`config.mk`:
```
export PLATFORM = asap7
export DESIGN_NAME = int_to_flop
export DESIGN_NICKNAME = d
export VERILOG_FILES = /design/src/rtl/int_to_flop.sv
export SDC_FILE = /design/constraint.sdc
export NUM_CORES = 1
export LEC_CHECK = 0
export ABC_AREA = 1
export ABC_CLOCK_PERIOD_IN_PS = 280
export BUFFER_PORTS_ARGS = -buffer_cell BUFx2_ASAP7_75t_R
export CELL_PAD_IN_SITES_DETAIL_PLACEMENT = 1
export CELL_PAD_IN_SITES_GLOBAL_PLACEMENT = 1
export CORE_MARGIN = 1
export CORE_UTILIZATION = 40
export CORNER = TC
export CTS_BUF_LIST = BUFx4_ASAP7_75t_R
export DETAILED_ROUTE_END_ITERATION = 10
export PLACE_DENSITY_LB_ADDON = 0.05
export SETUP_SLACK_MARGIN = 40.0
export SLEW_MARGIN = 40
export SYNTH_ARGS = -nofsm -noshare
export SYNTH_HDL_FRONTEND = slang
export SYNTH_SLANG_ARGS = --single-unit
```
`constraint.sdc`:
```
# times in ps, capacitances in fF
create_clock -name clk -period 280 [get_ports clk]
set_input_delay 56 -clock clk [delete_from_list [all_inputs] [get_ports clk]]
set_output_delay 56 -clock clk [all_outputs]
set_load 2 [all_outputs]
```
`src/rtl/int_to_flop.sv`:
```
// int_to_flop: serial two's-complement integer -> 13-bit flop {sign, mant[7:0], exp[3:0]},
// normalizing one bit per clock. Define INT_TO_FLOP_ROUND_EN for a half-up rounding stage.
module int_to_flop #(
  parameter int IN_W = 16  // legal 9..16; the exponent field tops out at IN_W-1
) (
  input  logic            clk,
  input  logic            reset,
  input  logic            in_valid,
  output logic            in_ready,
  input  logic [IN_W-1:0] in_data,
  output logic            out_valid,
  input  logic            out_ready,
  output logic [12:0]     result,
  output logic            busy
);

  typedef enum logic [1:0] {
    IDLE  = 2'd0,
    NORM  = 2'd1,
    ROUND = 2'd2,
    DONE  = 2'd3
  } state_t;

  localparam logic [3:0]      EXP_TOP = 4'(IN_W - 1);
  localparam logic [IN_W-1:0] ONE     = IN_W'(1);

  state_t          state_q, state_d;
  logic            sign_q, sign_d;
  logic [IN_W-1:0] mag_q, mag_d;
  logic [3:0]      exp_cnt_q, exp_cnt_d;
  logic [12:0]     result_q, result_d;
`ifdef INT_TO_FLOP_ROUND_EN
  logic [8:0]      mant_inc;
`endif

  assign in_ready  = (state_q == IDLE);
  assign out_valid = (state_q == DONE);
  assign busy      = (state_q != IDLE);
  assign result    = result_q;

  always_comb begin
    state_d   = state_q;
    sign_d    = sign_q;
    mag_d     = mag_q;
    exp_cnt_d = exp_cnt_q;
    result_d  = result_q;
`ifdef INT_TO_FLOP_ROUND_EN
    mant_inc  = {1'b0, mag_q[IN_W-1 -: 8]} + {8'd0, mag_q[IN_W-9]};
`endif
    case (state_q)
      IDLE: begin
        if (in_valid && in_ready) begin
          sign_d    = in_data[IN_W-1];
          // Unsigned magnitude keeps the most negative input exact (e.g. 0x8000).
          mag_d     = in_data[IN_W-1] ? (~in_data) + ONE : in_data;
          exp_cnt_d = EXP_TOP;
          state_d   = NORM;
        end
      end
      NORM: begin
        if (mag_q == '0) begin
          sign_d   = 1'b0;
          result_d = '0;
          state_d  = DONE;
        end else if (mag_q[IN_W-1]) begin
`ifdef INT_TO_FLOP_ROUND_EN
          state_d  = ROUND;
`else
          result_d = {sign_q, mag_q[IN_W-1 -: 8], exp_cnt_q};
          state_d  = DONE;
`endif
        end else begin
          mag_d     = mag_q << 1;
          exp_cnt_d = exp_cnt_q - 4'd1;
        end
      end
`ifdef INT_TO_FLOP_ROUND_EN
      ROUND: begin
        // Mantissa carry renormalizes to 0x80 one exponent up, or saturates at the top.
        if (mant_inc[8]) begin
          if (exp_cnt_q == 4'hF) begin
            result_d = {sign_q, 8'hFF, 4'hF};
          end else begin
            result_d = {sign_q, 8'h80, exp_cnt_q + 4'd1};
          end
        end else begin
          result_d = {sign_q, mant_inc[7:0], exp_cnt_q};
        end
        state_d = DONE;
      end
`endif
      DONE: begin
        if (out_ready) begin
          state_d = IDLE;
        end
      end
      default: state_d = IDLE;
    endcase
  end

  always_ff @(posedge clk) begin
    if (reset) begin
      state_q   <= IDLE;
      sign_q    <= 1'b0;
      mag_q     <= '0;
      exp_cnt_q <= '0;
      result_q  <= '0;
    end else begin
      state_q   <= state_d;
      sign_q    <= sign_d;
      mag_q     <= mag_d;
      exp_cnt_q <= exp_cnt_d;
      result_q  <= result_d;
    end
  end

endmodule
```
Yosys cells after proc, flatten, opt, wreduce, memory -nomap -nowiden

Cells that the tools add are included.

Bits of input ports: 20
Flip-flop bits (word level): 36
Logic and storage cells: 47

Muxes and demuxes: 19
Add/subtract/negate cells: 2
Reduce and logical (&&, ||, !) cells: 11
Equality and inequality tests: 8
Bitwise logic cells: 1

Operators by type and width:

| kind                  | count |
|---|---|
| $mux 16               | 4 |
| $pmux 16 s2           | 1 |
| $mux 13               | 2 |
| $add 16x1->16 const B | 1 |
| $logic_not 16->1      | 1 |
| $not 16->16           | 1 |
| $mux 4                | 3 |
| $reduce_and 3->1      | 3 |
| $mux 2                | 4 |
| $pmux 4 s2            | 1 |
| $ne 2x2->1 const B    | 3 |
| $pmux 2 s3            | 1 |
| $reduce_bool 2->1     | 3 |
| $ne 2x1->1 const B    | 2 |
| $reduce_and 4->1      | 1 |
| $sub 4x1->4 const B   | 1 |
| $ne 3x3->1 const B    | 1 |
| $eq 2x1->1 const B    | 1 |
| $eq 2x2->1 const B    | 1 |
| $logic_not 2->1       | 1 |
| $mux 1                | 2 |
| $pmux 1 s2            | 1 |
| $reduce_and 2->1      | 1 |
| $logic_and 1x1->1     | 1 |

Depth between registers and ports, before layout

Word-level depth: 5
Mapped depth: 9
Gate-level depth less buffers: 8

Worst setup path before layout

OpenSTA, ideal clock, no wires.

Kind: reg2reg
Start: register state_q[0]
End: register mag_q[13]
Library setup time: 21.1 ps
Data required time: 258.9 ps
Buffers on the path: 2
Period minus slack after synthesis: 273.4 ps
Arrival time: 252.3 ps
Cell stages (with the launch flop): 9
Setup slack: 6.6 ps
Path through: DFFHQNx1 > INVx1 > AND3x1 > BUFx3 > OAI21x1 > NAND2x2 > BUFx6f > OAI21x1 > AOI21x1

Word-level cells in the longest chain between the ends: 4

Ends and longest elaborated chain:

| what                              | line   | source |
|---|---|---|
| start: declaration                | 27     | `state_t state_q, state_d;` |
| start signal: assignment          | 109    | `state_q <= state_d;` |
| $logic_not 2->1                   | 36, 50 |  |
| $logic_and 1x1->1                 | 52     | `if (in_valid && in_ready) begin` |
| $ne 2x1->1 (no source line)       | --     |  |
| $reduce_and 4->1 (no source line) | --     |  |
| end signal: assignment            | 111    | `mag_q <= mag_d;` |
| end: declaration                  | 29     | `logic [IN_W-1:0] mag_q, mag_d;` |

Parallel ways exist; a longest one is shown, timed or not.
A chain may end at the register's enable or synchronous reset.

Worst setup path after layout

Start: register state_q[0]
End: output busy

Word-level cells in the longest chain between the ends: 1

Ends and longest elaborated chain:

| what              | line | source |
|---|---|---|
| $reduce_bool 2->1 | 38   | `assign busy = (state_q != IDLE);` |
| end: declaration  | 14   | `output logic busy` |

No other way between the ends.

==> impl_metrics.toml <==
[outcome]
status = "finished, final reports clean"

[timing]
slew_viol_final = 0
setup_tns_ps = 0
rsz0062_at_grt = "yes"
hold_viol = 0
fin_crit_sh_pct = 87.59
worstMarginPinSlew_ps = 85.35
slew_headroom_pct = 73.33
finClkSkew_ps = 2.975
fmax_mhz = 4078
period_needed_ps = 245.2
finalSetupViolations = 0

[yosys]
synth-compound-area-share_pct = 34.20
synthAdderAreaFrac_pct = 0
netlist_area_um2 = 37.60
synth_cell_types = 26
synth_comb_area_leader = "compound AO/OA/AOI/OAI gates"
ys_warn_count = 1
synthesis.nets = 352
avgSynthCellArea_um2 = 0.1133
synth-simple-area-share_pct = 25.90
synth_xor_area_share_pct = 2.133
syn-instance-count = 332
ys_ff_latch = 36
ys_seq_area_share_pct = 27.92

[route]
drt_iter0_drc = 39
drc = 0
ant_nets = 0
wl_um = 775
viasPerCell = 5.961
drtPass1Iterations = 3
route.vias.total = 2742
wl_per_cell_um = 1.685

[placed_design]
port_buffers = 35
dp_hpwl_um = 616.2
place_congestion = 0.5612

[layout]
fillerInstances = 697
syn_to_final_growth_pct = 20.16
insertedDiodeCount = 0
drive_above_1_share_pct = 26.15
multi_input_area_um2 = 23.59
nNetsFinal = 409
final_util_pct = 49.47
seq_area_um2 = 10.50

[grt]
grt_pass1_vias = 2783
overflow = 0
grt_start_max_net_pins = 21
grtUsageTotal_pct = 7.299
grt_pass1_wl_um = 1285

[setup_path]
arrival_ps = 189
setup.worst_path.class = "reg -> out"
cp-end-kind = "primary output"
required_ps = 224
r2r-end = "mag_q[14]"
path_max_fanout = 4
reg2regPathDepth = 7
reg2reg_setup_slack_ps = 37
r2r_start = "mag_q[15]"
crit_path_start_kind = "flop"

[power]
switching_share_pct = 38.19
comb_power_share_pct = 40.6
power_density_nw_per_um2 = 10110
clkPwrFrac_pct = 19.2
p_int_uw = 282.2
p_switching_uw = 174.4
leakagePower_nw = 36.69
ir_drop_v = 0.002961
p_seq_share_pct = 40.2

[clock_network]
clk_path_buf_depth = 2
cts_buffers = 5
cts_tree = "built"
holdBufCountCts = 0
htree_levels = 2
root_buffer = "BUFx4"
cts.sinks = 36
insertion_delay_ps = 56
clk_pin_slew_ps = 22

[run]
drv_cap = 0

[floorplanning]
io_pins = 36
fp.coreArea_um2 = 91.34
die_h_um = 11.70
row_count = 35
initial_utilization_pct = 41.17
dieArea_um2 = 136.8
die_x_um = 11.70

[worst_hold_path]
holdPathStages = 4
holdPathEnd = "mag_q[14]"
hold_class = "in -> reg"
min_from = "in_data[14]"
-- cell usage in the layout (no fill, tap or decap), drive strengths merged, types with 6 or more instances in the layout --
master  synthesis  routed
AOI22           9       9
AOI21          45      45
OR3             6       6
OAI21          32      32
NOR2           32      32
NAND2          51      51
BUF            17      72
DFFHQN         36      36
AO21           21      21
AND2            7       7
INV            53      56
-- layout make-up --
type	instances	area share [%]
Multi-Input combinational cell	226	52.21
Sequential cell	36	23.23
Timing Repair Buffer	67	13.29
Inverter	53	5.227
Tap cell	70	4.518
Clock buffer	5	1.129
Clock inverter	3	0.3872
-- worst max-delay path by stage --
stage                     end  slack [ps]       start  cells past startpoint
floorplan           mag_q[13]           7  state_q[0]                      8
global placement     mag_q[7]          20  in_data[2]                      8
detailed placement   mag_q[7]          17  in_data[2]                      8
CTS                 out_valid          30  state_q[0]                      4
global route         mag_q[8]          28   mag_q[15]                      8
finish                   busy          35  state_q[0]                      4
-- power groups by stage --
stage / logic [mW] / clock network (mW) / registers (mW)
after floorplan: 0.139 / 0 / 0.189
after global placement: 0.168 / 0 / 0.190
after detailed placement: 0.169 / 0 / 0.190
after CTS: 0.176 / 0.0889 / 0.184
after global routing: 0.196 / 0.0941 / 0.184
final: 0.185 / 0.0878 / 0.183
-- logic make-up after synthesis --
kind of cell,Yosys count
compound gates,113
xor+xnor,5
buf+inv,70
flops,36
simple gates,108
-- layer usage --
layer / vias to the layer above / routed length, um / global-route usage [%]
M7: - / 0 / 0
M1: 1181 / - / -
M5: 0 / 21 / 2.374
M4: 18 / 42 / 1.999
M3: 77 / 386 / 15.30
M2: 1466 / 325 / 15.70
M6: 0 / 0 / 0
-- worst max-delay path, stage by stage (launching register included) --
cell	delay [ps]
DFFHQNx1	56
BUFx3	27
AND2x4	25
INVx3	9
BUFx6f	16
-- cell usage after synthesis --
| cell | n | area, um2 |
|---|---|---|
| INVx1 | 52 | 2.274 |
| NAND2x1 | 49 | 4.287 |
| AOI21x1 | 45 | 5.249 |
| DFFHQNx1 | 36 | 10.50 |
| NOR2x1 | 32 | 2.799 |
| OAI21x1 | 32 | 3.732 |
| AO21x1 | 21 | 1.837 |
| BUFx2 | 14 | 1.021 |
| AOI22x1 | 9 | 1.312 |
| AND2x2 | 7 | 0.6124 |
| OR3x1 | 6 | 0.5249 |
| AND3x1 | 4 | 0.3499 |
| OA21x2 | 4 | 0.4082 |
| OR2x2 | 4 | 0.3499 |
| XOR2x2 | 4 | 0.6415 |
| NAND2x2 | 2 | 0.2916 |
| NAND3x1 | 2 | 0.3208 |
| AND4x1 | 1 | 0.1021 |
| AO32x1 | 1 | 0.1166 |
| AOI221x1 | 1 | 0.2041 |
| BUFx3 | 1 | 0.08748 |
| BUFx4f | 1 | 0.1166 |
| BUFx6f | 1 | 0.1458 |
| INVx2 | 1 | 0.05832 |
| OR4x1 | 1 | 0.1021 |
| XNOR2x2 | 1 | 0.1604 |
-- timing repair --
| item | 4_1_cts | 5_1_grt |
|---|---|---|
| pin swaps | 2 | 12 |
| setup endpoints to repair | 22 | 23 |
| setup buffers | 6 | 7 |
| gates resized for setup | 7 | 12 |
| cloned | 1 | 0 |
-- flip-flops by register name, summed over array words and instances, names as in the netlist --
register   flops
mag_q         16
result        13
exp_cnt_q      4
state_q        2
sign_q         1
-- metrics by stage --
step / total power [mW] / setup slack [ps] / hold slack, ps / instances / area, um2
floorplan: 0.3285 / 7.341 / 57.52 / 332 / 37.60
global placement: 0.3578 / 20.01 / 59.86 / 438 / 42.46
detailed placement: 0.3594 / 16.81 / 60.90 / 438 / 42.46
CTS: 0.4489 / 30.14 / 34.35 / 453 / 43.97
global route: 0.4741 / 28.00 / 35.92 / 460 / 45.18
finish: 0.4566 / 34.76 / 35.48 / 460 / 45.18
No activity file was read; power rests on OpenSTA's default activity.
